File: config.mk
export PLATFORM = ihp-sg13g2
export DESIGN_NAME = active_vertex_issue_flat
export DESIGN_NICKNAME = d
export VERILOG_FILES = /design/src/rtl/active_vertex_issue_if.sv /design/src/rtl/active_vertex_issue.sv /design/src/flat_wrapper.sv
export SDC_FILE = /design/constraint.sdc
export NUM_CORES = 1
export LEC_CHECK = 0
export BUFFER_PORTS_ARGS = -buffer_cell sg13g2_buf_2
export CORE_MARGIN = 20
export CORE_UTILIZATION = 30
export CTS_BUF_LIST = sg13g2_buf_8
export DETAILED_ROUTE_END_ITERATION = 16
export HOLD_SLACK_MARGIN = 0.12
export PLACE_DENSITY = 0.55
export SLEW_MARGIN = 20
export SYNTH_ARGS = -nofsm -noshare
export SYNTH_HDL_FRONTEND = slang
export SYNTH_SLANG_ARGS = --single-unit
File: constraint.sdc
create_clock -name clk -period 2.5 [get_ports clk]
set_clock_uncertainty 0.15 [all_clocks]
set_input_delay 0.75 -clock clk [delete_from_list [all_inputs] [get_ports clk]]
set_output_delay 0.75 -clock clk [all_outputs]
set_load 0.005 [all_outputs]
File: src/rtl/active_vertex_issue_if.sv
// Bitmap read bus and active-vertex issue stream of the vertex issue stage.
// master = issue stage, slave = bitmap memory / offset-read stage.
interface active_vertex_issue_if #(
    parameter int V_ID_WIDTH = 20,
    parameter int BMP_AWIDTH = 10
);
    logic                  bitmap_rd_en;
    logic [BMP_AWIDTH-1:0] bitmap_rd_addr;
    logic [31:0]           bitmap_rd_data;
    logic [V_ID_WIDTH-1:0] active_v_id;
    logic                  active_v_valid;
    logic                  next_stage_full;

    modport master (
        output bitmap_rd_en,
        output bitmap_rd_addr,
        input  bitmap_rd_data,
        output active_v_id,
        output active_v_valid,
        input  next_stage_full
    );

    modport slave (
        input  bitmap_rd_en,
        input  bitmap_rd_addr,
        output bitmap_rd_data,
        input  active_v_id,
        input  active_v_valid,
        output next_stage_full
    );
endinterface

File: src/rtl/active_vertex_issue.sv
// Scans the active-vertex bitmap of one iteration and issues one vertex id per cycle.
// Optional issued-id counter output enabled by macro ACTIVE_ISSUE_COUNT_EN.
module active_vertex_issue #(
    parameter int V_ID_WIDTH      = 20,
    parameter int ITERATION_WIDTH = 8,
    parameter int CORE_NUM_WIDTH  = 5,
    parameter int CORE_ID         = 0,
    parameter int BMP_AWIDTH      = 10
) (
    input  logic                       clk,
    input  logic                       rst,
    input  logic                       start,
    input  logic [ITERATION_WIDTH-1:0] start_iteration_id,
    input  logic [BMP_AWIDTH:0]        word_count,
    active_vertex_issue_if.master      bus,
    output logic                       iteration_end,
    output logic                       iteration_end_valid,
    output logic [ITERATION_WIDTH-1:0] iteration_id,
    output logic                       busy
`ifdef ACTIVE_ISSUE_COUNT_EN
    ,
    output logic [V_ID_WIDTH-1:0]      issued_count
`endif
);

    localparam int IW    = BMP_AWIDTH + 1;
    localparam int RAW_W = BMP_AWIDTH + 5 + CORE_NUM_WIDTH;

    typedef enum logic [2:0] {
        IDLE,
        FETCH,
        WAIT,
        SCAN,
        END
    } state_t;

    state_t state, state_n;

    logic [IW-1:0]         idx, idx_n, idx_inc;
    logic [IW-1:0]         wcnt, wcnt_n;
    logic [31:0]           word, word_n;
    logic [4:0]            bit_sel;
    logic                  issue;
    logic                  accept;
    logic [RAW_W-1:0]      raw_id;
    logic [V_ID_WIDTH-1:0] v_id_n;

    // lowest set bit of the working word
    always_comb begin
        bit_sel = '0;
        for (int i = 31; i >= 0; i--) begin
            if (word[i]) bit_sel = 5'(i);
        end
    end

    assign idx_inc = idx + IW'(1);
    assign raw_id  = {idx[BMP_AWIDTH-1:0], bit_sel,
                      CORE_NUM_WIDTH'(CORE_ID)};
    assign v_id_n  = V_ID_WIDTH'(raw_id);

    always_comb begin
        state_n = state;
        idx_n   = idx;
        wcnt_n  = wcnt;
        word_n  = word;
        issue   = 1'b0;
        accept  = 1'b0;
        unique case (state)
            IDLE: begin
                if (start) begin
                    accept  = 1'b1;
                    wcnt_n  = word_count;
                    idx_n   = '0;
                    state_n = (word_count == '0) ? END : FETCH;
                end
            end
            FETCH: state_n = WAIT;
            WAIT: begin
                word_n  = bus.bitmap_rd_data;
                state_n = SCAN;
            end
            SCAN: begin
                if (word == '0) begin
                    idx_n   = idx_inc;
                    state_n = (idx_inc < wcnt) ? FETCH : END;
                end else if (!bus.next_stage_full) begin
                    issue  = 1'b1;
                    word_n = word & (word - 32'd1);
                end
            end
            END:     state_n = IDLE;
            default: state_n = IDLE;
        endcase
    end

    always_ff @(posedge clk) begin
        if (!rst) begin
            state <= IDLE;
            idx   <= '0;
            wcnt  <= '0;
            word  <= '0;
        end else begin
            state <= state_n;
            idx   <= idx_n;
            wcnt  <= wcnt_n;
            word  <= word_n;
        end
    end

    // read strobe leads the WAIT capture by exactly one cycle
    always_ff @(posedge clk) begin
        if (!rst) begin
            bus.bitmap_rd_en    <= 1'b0;
            bus.bitmap_rd_addr  <= '0;
            bus.active_v_valid  <= 1'b0;
            bus.active_v_id     <= '0;
            iteration_end       <= 1'b0;
            iteration_end_valid <= 1'b0;
            iteration_id        <= '0;
            busy                <= 1'b0;
        end else begin
            bus.bitmap_rd_en    <= (state_n == FETCH);
            if (state_n == FETCH)
                bus.bitmap_rd_addr <= idx_n[BMP_AWIDTH-1:0];
            bus.active_v_valid  <= issue;
            if (issue)
                bus.active_v_id <= v_id_n;
            iteration_end       <= (state == END);
            iteration_end_valid <= (state == END);
            if (accept)
                iteration_id <= start_iteration_id;
            busy                <= (state_n != IDLE);
        end
    end

`ifdef ACTIVE_ISSUE_COUNT_EN
    always_ff @(posedge clk) begin
        if (!rst)
            issued_count <= '0;
        else if (accept)
            issued_count <= '0;
        else if (issue)
            issued_count <= issued_count + V_ID_WIDTH'(1);
    end
`endif

endmodule

File: src/flat_wrapper.sv
// flat-port wrapper written by rule: the top's interface ports become plain ports
module active_vertex_issue_flat 
#(
    parameter int V_ID_WIDTH      = 20,
    parameter int ITERATION_WIDTH = 8,
    parameter int CORE_NUM_WIDTH  = 5,
    parameter int CORE_ID         = 0,
    parameter int BMP_AWIDTH      = 10
)
  (clk, rst, start, start_iteration_id, word_count, iteration_end, iteration_end_valid, iteration_id, busy, bus_bitmap_rd_en, bus_bitmap_rd_addr, bus_bitmap_rd_data, bus_active_v_id, bus_active_v_valid, bus_next_stage_full);
  active_vertex_issue_if #(.V_ID_WIDTH(V_ID_WIDTH), .BMP_AWIDTH(BMP_AWIDTH)) bus_i ();
  input  logic clk;
  input  logic rst;
  input  logic start;
  input  logic [ITERATION_WIDTH-1:0] start_iteration_id;
  input  logic [BMP_AWIDTH:0] word_count;
  output logic iteration_end;
  output logic iteration_end_valid;
  output logic [ITERATION_WIDTH-1:0] iteration_id;
  output logic busy;
  output wire logic [$bits(bus_i.bitmap_rd_en)-1:0] bus_bitmap_rd_en;
  output wire logic [$bits(bus_i.bitmap_rd_addr)-1:0] bus_bitmap_rd_addr;
  input wire logic [$bits(bus_i.bitmap_rd_data)-1:0] bus_bitmap_rd_data;
  output wire logic [$bits(bus_i.active_v_id)-1:0] bus_active_v_id;
  output wire logic [$bits(bus_i.active_v_valid)-1:0] bus_active_v_valid;
  input wire logic [$bits(bus_i.next_stage_full)-1:0] bus_next_stage_full;
  assign bus_bitmap_rd_en = bus_i.bitmap_rd_en;
  assign bus_bitmap_rd_addr = bus_i.bitmap_rd_addr;
  assign bus_i.bitmap_rd_data = bus_bitmap_rd_data;
  assign bus_active_v_id = bus_i.active_v_id;
  assign bus_active_v_valid = bus_i.active_v_valid;
  assign bus_i.next_stage_full = bus_next_stage_full;
  active_vertex_issue #(.V_ID_WIDTH(V_ID_WIDTH), .ITERATION_WIDTH(ITERATION_WIDTH), .CORE_NUM_WIDTH(CORE_NUM_WIDTH), .CORE_ID(CORE_ID), .BMP_AWIDTH(BMP_AWIDTH)) u_core (.clk(clk), .rst(rst), .start(start), .start_iteration_id(start_iteration_id), .word_count(word_count), .bus(bus_i), .iteration_end(iteration_end), .iteration_end_valid(iteration_end_valid), .iteration_id(iteration_id), .busy(busy));
endmodule
-- After elaboration in Yosys (flattened, before gate mapping)
Cells that the tools add are included.
- memory bits (read-only): 0
- word-level logic and storage cells: 82
- input bits: 55
- bits in registers: 94
- bits in latches: 0
- RAM bits: 0
- memories kept: 0
- shifts and indexed selects: 0
- divide/modulo/power cells: 0
- bitwise operators: 1
- eq/ne operators: 9
- $lt $le $gt $ge: 1
- muxes and demuxes: 48
- multipliers: 0
- reduce and logical (&&, ||, !) cells: 9
- add/subtract/negate cells: 2
- operator list (operator ; number):
    $mux 5 ; 32
    $mux 32 ; 2
    $pmux 32 s2 ; 1
    $and 32x32->32 ; 1
    $logic_not 32->1 ; 1
    $sub 32x1->32 const B ; 1
    $mux 11 ; 2
    $pmux 11 s2 ; 1
    $mux 3 ; 4
    $pmux 3 s4 ; 1
    $add 11x1->11 const B ; 1
    $logic_not 11->1 ; 1
    $lt 11x11->1 ; 1
    $eq 3x1->1 const B ; 2
    $eq 3x2->1 const B ; 2
    $ne 2x2->1 const B ; 3
    $reduce_and 3->1 ; 2
    $mux 1 ; 5
    $reduce_bool 2->1 ; 2
    $eq 3x3->1 const B ; 1
    $logic_not 3->1 ; 1
    $reduce_bool 3->1 ; 1
    $ne 2x1->1 const B ; 1
    $reduce_and 2->1 ; 1

-- Logic depth before layout (Yosys ltp)
Gate-level depths: netlist of run 1.
- word-level depth: 32
- depth in mapped cells: 14
- depth with buffers taken out: 10

-- Worst setup path after synthesis of run 1
OpenSTA, ideal clock, no wires.
- kind: register -> register
- from: register u_core.idx[3]
- to: register, netlist name u_core.bus.bitmap_rd_addr[2]
- data required time: 2228 ps
- arrival time: 1668 ps
- stages on the path, launching flop included: 14
- slack: 560 ps
- path buffers: 3
- path through: dfrbpq_1 -> buf_16 -> and4_1 -> buf_8 -> nand3_1 -> or4_1 -> a22oi_1 -> nand2_1 -> a221oi_1 -> or2_2 -> a21o_2 -> and2_2 -> buf_8 -> mux2_1
- word-level cells in the longest chain between the ends: 6
- RTL lines (what ; line ; text):
    from (decl) ; active_vertex_issue.sv:39 ; logic [IW-1:0] idx, idx_n, idx_inc;
    from (signal assigned) ; active_vertex_issue.sv:104 ; idx <= idx_n;
    $add 11x1->11 ; active_vertex_issue.sv:56 ; assign idx_inc = idx + IW'(1);
    $lt 11x11->1 ; active_vertex_issue.sv:85 ; state_n = (idx_inc < wcnt) ? FETCH : END;
    $mux 3 ; active_vertex_issue.sv:85 ;
    $mux 3 ; active_vertex_issue.sv:83 ; if (word == '0) begin
    $pmux 3 s4 ; active_vertex_issue.sv:68 ; unique case (state)
    $eq 3x1->1 ; active_vertex_issue.sv:123 ; if (state_n == FETCH)
Every way passes these cells.
A chain may end at the register's enable or synchronous reset.

-- Worst setup path after layout of run 1
- from: register u_core.idx[2]
- to: register, netlist name u_core.bus.bitmap_rd_addr[3]
- word-level cells in the longest chain between the ends: 6
- RTL lines (what ; line):
    $add 11x1->11 (*) ; active_vertex_issue.sv:56
    $lt 11x11->1 ; active_vertex_issue.sv:85
    $mux 3 ; active_vertex_issue.sv:85
    $mux 3 ; active_vertex_issue.sv:83
    $pmux 3 s4 ; active_vertex_issue.sv:68
    $eq 3x1->1 ; active_vertex_issue.sv:123
Every way passes the cells marked *; elsewhere a longest branch is shown, timed or not. The select of a mux whose other input is x is not followed.

==> metrics.cfg, run 1 <==
[run_status]
run_status=finished with violations
failed_checks=fanout limit

[yosys]
synth-warning-count=1
yosys_register_bits=94
syn_area_um2=10400
number_of_instances_in_the_synthesized_netlist=690
synth.distinct_cells=40
post_synthesis_average_cell_area_um2=15.1
sequential_fraction_of_the_synthesis_area=0.442

[floorplanning]
die-area_um2=51300
io_pins=98
tapcell.inserted=0
core_area_um2=33700
dieHeight_um=226
starting_density_of_the_core=0.309
rows=48
fp.dieW_um=226

[cells_and_area]
leading_cell_type_in_the_layout_fill_and_taps_excluded=sg13g2_buf_2
num_antenna_cells=0
final_cell_mix=95 x sg13g2_buf_2, 94 x sg13g2_dfrbpq_1, 94 x sg13g2_tiehi
fin_nets=948
area_growth_syn_to_layout_pct=16.4
drive_above_1_share=0.146

[sta]
achievable_frequency_ghz=0.438
report.final.setup_viol=0
worst_pin_slew_ns=0.404
layout_setup_ws_ns=0.218
layout_min_cycle_time_ns=2.28
timing.final.crit_share=0.913
max_slew_margin=0.839
maxSlewViolCount=0
rsz0062_at_grt=false
drv_fanout=1
fin_tns_setup_ns=0
report.final.hold_viol_count=0

[clock_tree]
clockRootBuffer=sg13g2_buf_8
number_of_clock_buffers_inserted_by_tritoncts=17
post_cts_resized=0
cts_tree=built
cts.repair_timing.setup_buffer_count=0
cts_hold_repair.buffers=0
worstSkewPairLatency_ns=0.24
cts.reportedPaths.clkPinSlew_ns=0.03
h-tree-depth=4
max-clock-path-buffers=2
cts.sink_count=94

[drt]
detail_route.drc_violations=0
drt.antenna.violating_nets=0
avgViaCountPerCell=5.69
wirelength_um=22200
route.vias.total=5078
drt-wirelength-per-cell_um=24.8
firstDrtPassIters=4
drt_iter0_drc=219

[global_routing]
grt_pass1_wl_um=34900
gr-total-overflow=0
initial_antenna_violation_count=0
groute.usage.overall=0.0587
grt_max_degree=17
grt_pass1_vias=5419

[pwr]
vdd_drop_max_mv=3.58
p_sw_mw=0.730
p_per_area_nw_per_um2=295
p_seq_frac=0.606
switching_share=0.204
p_int_mw=2.85
power_leakage_nw=1380
clkPwrFrac=0.248
p_comb_frac=0.146

[critical_path]
cp_capture_type=flop
cp_data_arrival_time_ns=2.25
worstSetupPathType=flop to flop
startpoint_type=flop
critPathRequiredTime_ns=2.46
rr_worst_depth=13
ff_to_ff_setup_slack_ns=0.22
worstReg2RegEnd=u_core.bus.bitmap_rd_addr[3]
critical_path.max_fanout=8
r2r-start=u_core.idx[2]

[worst_hold_path]
worst_hold_path.endpoint=u_core.bus.active_v_id[16]
worst_hold_startpoint=u_core.bus.active_v_id[16]
hold_class=flop to flop
hold_depth=2

[place]
place_hpwl_um=17900
place_congestion=0.519
dp_slack_ns=0.233
placement.io_buffers=92

[run]
drv_cap=0

worst max path at each step:
stage	startpoint	endpoint	cells after the start
after floorplan	u_core.idx[3]	u_core.bus.bitmap_rd_addr[2]	13
after global placement	u_core.idx[2]	u_core.bus.bitmap_rd_addr[1]	13
after detailed placement	u_core.idx[2]	u_core.bus.bitmap_rd_addr[4]	13
after CTS	u_core.idx[2]	u_core.bus.bitmap_rd_addr[3]	13
after global routing	u_core.idx[2]	u_core.bus.bitmap_rd_addr[4]	13
final	u_core.idx[2]	u_core.bus.bitmap_rd_addr[3]	13
registers in the layout, summed over array words and instances, names as in the netlist:
| name | flops |
|---|---|
| u_core.state | 3 |
| u_core.iteration_end | 1 |
| u_core.busy | 1 |
| u_core.bus.active_v_id | 15 |
| u_core.bus.active_v_valid | 1 |
| u_core.word | 32 |
| u_core.wcnt | 11 |
| u_core.iteration_id | 8 |
| u_core.idx | 11 |
| u_core.bus.bitmap_rd_addr | 10 |
| u_core.bus.bitmap_rd_en | 1 |
critical path, cell delays in order (launching register included):
cell	delay, ns
sg13g2_dfrbpq_1	0.21
sg13g2_buf_1	0.15
sg13g2_and4_1	0.31
sg13g2_buf_1	0.14
sg13g2_a221oi_1	0.07
sg13g2_or3_1	0.19
sg13g2_nand4_1	0.06
sg13g2_nand3_1	0.11
sg13g2_nor4_2	0.10
sg13g2_or2_2	0.13
sg13g2_a21o_2	0.09
sg13g2_and2_2	0.13
sg13g2_buf_4	0.14
sg13g2_mux2_1	0.17
layer usage:
metal | wire, um | global-route usage | share of wire | up-vias
Metal4 | 223 | 0 | 0.010 | 0
Metal1 | - | - | - | 2749
Metal2 | 11000 | 0.133 | 0.49 | 2258
Metal3 | 11000 | 0.104 | 0.50 | 71
Metal5 | 0 | 0 | 0 | -
cell families after synthesis:
group,Yosys count,share of synthesized area
xor+xnor,4,0.00557
other cells,2,0.00139
simple gates,311,0.267
buf+inv,88,0.0773
compound gates,161,0.154
flops,94,0.442
mux,30,0.0522
final cells by class:
class / instances / area, um^2
Inverter: 26 / 142
Clock buffer: 17 / 401
Tie cell: 99 / 719
Timing Repair Buffer: 149 / 1260
Sequential cell: 94 / 4600
Clock inverter: 2 / 10.9
Fill cell: 2271 / 21600
Multi-Input combinational cell: 506 / 5000
per-stage QoR:
stage / power, mW / cell area [um^2] / instances / hold slack [ns] / util
final: 3.58 / 12100 / 893 / 0.144 / 0.360
after global routing: 3.75 / 12100 / 893 / 0.166 / 0.360
after CTS: 3.62 / 12100 / 893 / 0.147 / 0.360
after detailed placement: 2.72 / 11700 / 874 / 0.138 / 0.348
after global placement: 2.71 / 11700 / 874 / 0.135 / 0.348
after floorplan: 2.58 / 11100 / 787 / 0.123 / -
power by group through the flow:
stage	Sequential (mW)	Clock, mW	Combinational [mW]
global placement	2.19	0	0.521
CTS	2.17	0.926	0.524
global route	2.18	0.978	0.589
floorplan	2.17	0	0.403
detailed placement	2.19	0	0.521
finish	2.17	0.889	0.523
cell usage after synthesis, drive strengths merged:
cell type / instances / area (um^2)
nand4: 5 / 54.4
nor2: 83 / 606
tiehi: 1 / 7.26
o21ai: 57 / 517
xnor2: 2 / 29.0
a221oi: 10 / 145
and4: 1 / 14.5
xor2: 2 / 29.0
or2: 11 / 102
or3: 5 / 63.5
buf: 62 / 664
a21o: 8 / 103
tielo: 1 / 7.26
inv: 26 / 142
and2: 44 / 401
and3: 7 / 88.9
nor3: 27 / 252
a22oi: 34 / 369
nand2: 56 / 425
mux2: 30 / 544
dfrbpq: 94 / 4600
nand3b: 5 / 63.5
or4: 2 / 29.0
nor2b: 16 / 149
a21oi: 52 / 472
nand2b: 14 / 127
nand3: 19 / 172
nor4: 16 / 240
No activity file was read; power rests on OpenSTA's default activity.
==> run 2: changes to the inputs <==
==> constraint.sdc (replaced) <==
create_clock -name clk -period 2.92 [get_ports clk]
set_clock_uncertainty 0.15 [all_clocks]
set_input_delay 0.876 -clock clk [delete_from_list [all_inputs] [get_ports clk]]
set_output_delay 0.876 -clock clk [all_outputs]
set_load 0.005 [all_outputs]
==> metrics.cfg, run 2 (synthesis gave the netlist of run 1 again) <==
[sta]
report.final.hold_viol_count=0  ; unchanged
layout_min_cycle_time_ns=2.43  ; +0.147 ns
layout_setup_ws_ns=0.491  ; +0.273 ns
report.final.setup_viol=0  ; unchanged
drv_fanout=1  ; unchanged
timing.final.crit_share=0.832  ; -0.0811
achievable_frequency_ghz=0.412  ; -6.0%
worst_pin_slew_ns=0.415  ; +0.0108 ns
maxSlewViolCount=0  ; unchanged
max_slew_margin=0.834  ; -0.00433
fin_tns_setup_ns=0  ; unchanged
rsz0062_at_grt=false

[drt]
drt_iter0_drc=223  ; +1.8%
firstDrtPassIters=4  ; unchanged
route.vias.total=5007  ; -1.4%
drt.antenna.violating_nets=0  ; unchanged
detail_route.drc_violations=0  ; unchanged
avgViaCountPerCell=5.64  ; -0.84%
wirelength_um=21700  ; -2.0%
drt-wirelength-per-cell_um=24.5  ; -1.5%

[cells_and_area]
drive_above_1_share=0.143  ; -0.00256
fill_cells=2261  ; -0.44%
fin_nets=943  ; -0.53%
final_cell_mix=94 x sg13g2_dfrbpq_1, 94 x sg13g2_tiehi, 93 x sg13g2_buf_2
largest_register_ffs=32  ; unchanged
num_antenna_cells=0  ; unchanged
largest_register=u_core.word
area_growth_syn_to_layout_pct=16.0
reg_top3=u_core.word: 32 flops, u_core.bus.active_v_id: 15 flops

[clock_tree]
h-tree-depth=4  ; unchanged
clockRootBuffer=sg13g2_buf_8
cts.repair_timing.setup_buffer_count=0  ; unchanged
cts.reportedPaths.clkPinSlew_ns=0.03  ; about the same
cts_hold_repair.buffers=0  ; unchanged
max-clock-path-buffers=2  ; unchanged
post_cts_resized=0  ; unchanged
cts.sink_count=94  ; unchanged
number_of_clock_buffers_inserted_by_tritoncts=17  ; unchanged
cts_tree=built
worstSkewPairLatency_ns=0.24  ; about the same

[global_routing]
gr-total-overflow=0  ; unchanged
grt_pass1_vias=5351  ; -1.3%
globalRoute.busiestLayer=Metal2
groute.usage.overall=0.0582  ; -0.000546
grtUsagemetal2=0.132  ; -0.00146
grt_max_degree=17  ; unchanged
metal4_usage=0  ; unchanged
initial_antenna_violation_count=0  ; unchanged
metal3_capacity_usage_during_global_routing=0.104  ; -0.000801
grt_pass1_wl_um=34200  ; -2.1%

[run]
drv_cap=0  ; unchanged

[floorplanning]
io_pins=98  ; unchanged
tapcell.inserted=0  ; unchanged
rows=48  ; unchanged
die-area_um2=51300  ; unchanged
core_area_um2=33700  ; unchanged
starting_density_of_the_core=0.309  ; unchanged
dieHeight_um=226  ; unchanged
fp.dieW_um=226  ; unchanged

[critical_path]
r2r-start=u_core.idx[1]
cp_capture_type=flop
crit_path_cell_trace=buf_1, nand3_1, or3_1, a221oi_1, and3_1, o21ai_1, a221oi_1, or2_2, a21o_2, and2_2, buf_1, mux2_1
cp-startpoint=u_core.idx[1]
worstReg2RegEnd=u_core.bus.bitmap_rd_addr[5]
startpoint_type=flop
ff_to_ff_setup_slack_ns=0.49  ; +0.27 ns
critical_path.max_fanout=8  ; unchanged
rr_worst_depth=12  ; -1
critPathSlowestCell=sg13g2_nand3_1
worstSetupPathType=flop to flop
cp_data_arrival_time_ns=2.40  ; +0.15 ns
critPathRequiredTime_ns=2.89  ; +0.43 ns
slowest_stage_delay_on_critical_path_ns=0.24  ; -0.07 ns

[place]
placement.io_buffers=92  ; unchanged
place_hpwl_um=17400  ; -2.5%
dp_slack_ns=0.472  ; +0.239 ns
place_congestion=0.520  ; +0.21%

[worst_hold_path]
hold_depth=2  ; unchanged
hold_class=flop to flop
worst_hold_startpoint=u_core.bus.active_v_id[17]
worst_hold_path.endpoint=u_core.bus.active_v_id[17]

[pwr]
p_seq_frac=0.608  ; +0.002
p_sw_mw=0.620  ; -15%
switching_share=0.202  ; -0.00115
p_per_area_nw_per_um2=253  ; -14%
p_int_mw=2.44  ; -14%
vdd_drop_max_mv=4.00  ; +12%
clkPwrFrac=0.248  ; about the same
power_leakage_nw=1380  ; +0.42%
p_comb_frac=0.144  ; -0.002

[run_status]
run_status=finished with violations
failed_checks=fanout limit

## run 2: layout make-up
type	instances	area (um^2)	area share
inverter	26	142	0.0117
clock buffer	17	401	0.0332
sequential	94	4600	0.381
timing repair buffer	144	1210	0.100
clock inverter	2	10.9	0.000901
multi-input combinational	506	5000	0.413
tie	99	719	0.0594
## run 2: worst max-delay path by stage
stage,endpoint,cells past startpoint
floorplan,u_core.bus.bitmap_rd_addr[2],13
global placement,u_core.bus.bitmap_rd_addr[1],9
detailed placement,u_core.bus.bitmap_rd_addr[1],9
CTS,u_core.bus.bitmap_rd_addr[1],12
global route,u_core.bus.bitmap_rd_addr[3],12
finish,u_core.bus.bitmap_rd_addr[5],12
## run 2: worst max-delay path: cells and delay by family (launching register included)
| family | cells | cell delay, ns |
|---|---|---|
| simple gates | 5 | 0.88 |
| compound gates | 4 | 0.51 |
| buf+inv | 2 | 0.37 |
| mux | 1 | 0.21 |
| flops | 1 | 0.20 |
## run 2: routing by layer
| layer | share of wire | wire length [um] |
|---|---|---|
| Metal5 | 0.00069 | 15 |
| Metal4 | 0.022 | 489 |
| Metal3 | 0.50 | 10800 |
| Metal2 | 0.48 | 10400 |
## run 2: power by group through the flow
stage / Sequential [mW] / Clock, mW / Combinational [mW]
detailed placement: 1.88 / 0 / 0.441
global placement: 1.88 / 0 / 0.442
floorplan: 1.86 / 0 / 0.345
global route: 1.87 / 0.840 / 0.497
finish: 1.86 / 0.760 / 0.442
CTS: 1.86 / 0.792 / 0.443
## run 2: through the flow
step                      hold WS [ns]  power, mW  utilization  cells  cell area (um^2)
after CTS                        0.149       3.10        0.359    888             12100
after detailed placement         0.140       2.32        0.346    869             11700
after global routing             0.160       3.20        0.359    888             12100
after floorplan                  0.123       2.21            -    787             11100
final                            0.144       3.06        0.359    888             12100
after global placement           0.137       2.32        0.346    869             11700
==> run 3: changes to the inputs <==
--- a/config.mk
+++ b/config.mk
@@ -11,7 +11,7 @@
 export CTS_BUF_LIST = sg13g2_buf_8
 export DETAILED_ROUTE_END_ITERATION = 16
 export HOLD_SLACK_MARGIN = 0.12
-export PLACE_DENSITY = 0.55
+export PLACE_DENSITY = 0.56
 export SLEW_MARGIN = 20
 export SYNTH_ARGS = -nofsm -noshare
 export SYNTH_HDL_FRONTEND = slang
==> constraint.sdc (replaced) <==
create_clock -name clk -period 2 [get_ports clk]
set_clock_uncertainty 0.15 [all_clocks]
set_input_delay 0.6 -clock clk [delete_from_list [all_inputs] [get_ports clk]]
set_output_delay 0.6 -clock clk [all_outputs]
set_load 0.005 [all_outputs]
==> metrics.cfg, run 3 (synthesis gave the netlist of run 1 again) <==
[cells_and_area]
final_cell_mix=104 x sg13g2_buf_2, 101 x sg13g2_buf_1, 94 x sg13g2_tiehi
num_antenna_cells=0  ; unchanged
final_area_um2=12900  ; +6.7%
drive_above_1_share=0.167  ; +0.0243
largest_register=u_core.word
utilization=0.383  ; +0.0240
largest_register_ffs=32  ; unchanged
fin_nets=1017  ; +7.8%
area_growth_syn_to_layout_pct=23.7
leading_cell_type_in_the_layout_fill_and_taps_excluded=sg13g2_buf_2
reg_top3=u_core.word: 32 flops, u_core.bus.active_v_id: 15 flops

[critical_path]
critical_path.max_fanout=6  ; -2
startpoint_type=flop
worstSetupPathType=flop to flop
cp_capture_type=flop
cp_data_arrival_time_ns=1.90  ; -0.50 ns
critPathRequiredTime_ns=1.97  ; -0.92 ns

[sta]
rsz0062_at_grt=true
worst_pin_slew_ns=0.398  ; -0.0171 ns
timing.final.crit_share=0.966  ; +0.134
layout_min_cycle_time_ns=1.93  ; -0.496 ns
maxSlewViolCount=0  ; unchanged
layout_setup_ws_ns=0.0674  ; -0.424 ns
max_slew_margin=0.841  ; +0.00682
report.final.hold_viol_count=0  ; unchanged
timing.hold.ws_ns=0.144  ; -0.0000190 ns
report.final.setup_viol=0  ; unchanged
achievable_frequency_ghz=0.517  ; +26%
drv_fanout=1  ; unchanged

[run_status]
run_status=finished with violations
failed_checks=fanout limit

[global_routing]
grt_pass1_vias=5495  ; +2.7%
grt_max_degree=17  ; unchanged
groute.usage.overall=0.0600  ; +0.00179
grt_pass1_wl_um=35300  ; +3.2%
initial_antenna_violation_count=0  ; unchanged
gr-total-overflow=0  ; unchanged

[place]
place_hpwl_um=18100  ; +3.9%
place_congestion=0.515  ; -0.85%
placed_cell_area_um2=12300  ; +5.2%
placement.io_buffers=92  ; unchanged
dp_slack_ns=-0.0750  ; -0.547 ns

[clock_tree]
worstSkewPairLatency_ns=0.24  ; about the same
cts_tree=built
clockRootBuffer=sg13g2_buf_8
cts.reportedPaths.clkPinSlew_ns=0.04  ; about the same
max-clock-path-buffers=2  ; unchanged
number_of_clock_buffers_inserted_by_tritoncts=17  ; unchanged
cts.sink_count=94  ; unchanged
h-tree-depth=4  ; unchanged

[floorplanning]
core_area_um2=33700  ; unchanged
dieHeight_um=226  ; unchanged
starting_density_of_the_core=0.309  ; unchanged
io_pins=98  ; unchanged
rows=48  ; unchanged
tapcell.inserted=0  ; unchanged
die-area_um2=51300  ; unchanged
fp.dieW_um=226  ; unchanged

[worst_hold_path]
hold_class=flop to flop

[drt]
metal4RoutedLength_um=471  ; -3.7%
detail_route.drc_violations=0  ; unchanged
avgViaCountPerCell=5.54  ; -1.8%
drt-wirelength-per-cell_um=23.4  ; -4.4%
route.vias.total=5327  ; +6.4%
metal2_length_um=10800  ; +3.5%
drt.antenna.violating_nets=0  ; unchanged
wirelength_um=22500  ; +3.5%
firstDrtPassIters=4  ; unchanged
drt_iter0_drc=216  ; -3.1%
metal3WireLength_um=11200  ; +4.0%

[run]
drv_cap=0  ; unchanged

[pwr]
report.power.total_mw=4.56  ; +49%
vdd_drop_max_mv=4.07  ; +1.8%
power_leakage_nw=1350  ; -2.3%
p_per_area_nw_per_um2=353  ; +40%

[run 3: through the flow]
stage	std cells	TNS (ns)
after CTS	951	0
after global routing	962	-0.504
after global placement	932	-0.0537
after detailed placement	932	-0.675
after floorplan	787	0
final	962	0
[run 3: power breakdown]
part	switching (mW)	internal, mW
Clock	0.492	0.623
Combinational	0.395	0.338
Sequential	0.0497	2.66
[run 3: path summary, 6_finish.rpt]
kind,from,to,slack [ns],depth (start not counted)
worst max-delay path,u_core.idx[2],u_core.bus.bitmap_rd_addr[9],0.07,13
worst min register to register,u_core.bus.active_v_id[5],u_core.bus.active_v_id[5],0.14,2
worst max register to register,u_core.idx[2],u_core.bus.bitmap_rd_addr[9],0.07,13
worst min-delay path,u_core.bus.active_v_id[5],u_core.bus.active_v_id[5],0.14,2
[run 3: timing repair]
item,CTS,global route
setup endpoints to repair,11,46
pin swaps,7,21
hold buffers,0,0
resized for setup,9,13
cloned,0,0
setup buffers,0,11
[run 3: cell type report]
class / count / area [um^2]
clock inverters: 2 / 10.9
fillers: 2178 / 20800
repair buffers: 218 / 1970
inverters: 26 / 142
clock buffers: 17 / 401
flip-flops and latches: 94 / 4610
tie cells: 99 / 719
multi-input cells: 506 / 5050
[run 3: worst max-delay path, cell delays in order (launching register included)]
cell	delay, ns
sg13g2_dfrbpq_2	0.22
sg13g2_nand4_1	0.13
sg13g2_buf_4	0.13
sg13g2_buf_2	0.10
sg13g2_nor3_2	0.09
sg13g2_o21ai_1	0.13
sg13g2_nand4_1	0.07
sg13g2_nand3_1	0.10
sg13g2_nor4_2	0.13
sg13g2_or2_2	0.12
sg13g2_a21o_2	0.07
sg13g2_and2_2	0.11
sg13g2_buf_2	0.09
sg13g2_mux2_1	0.16
[run 3: metal layers]
layer,vias up,track usage,share of wire
Metal2,2355,0.135,0.48
Metal1,2898,-,-
Metal5,-,0,0
Metal4,0,0,0.021
Metal3,74,0.107,0.50
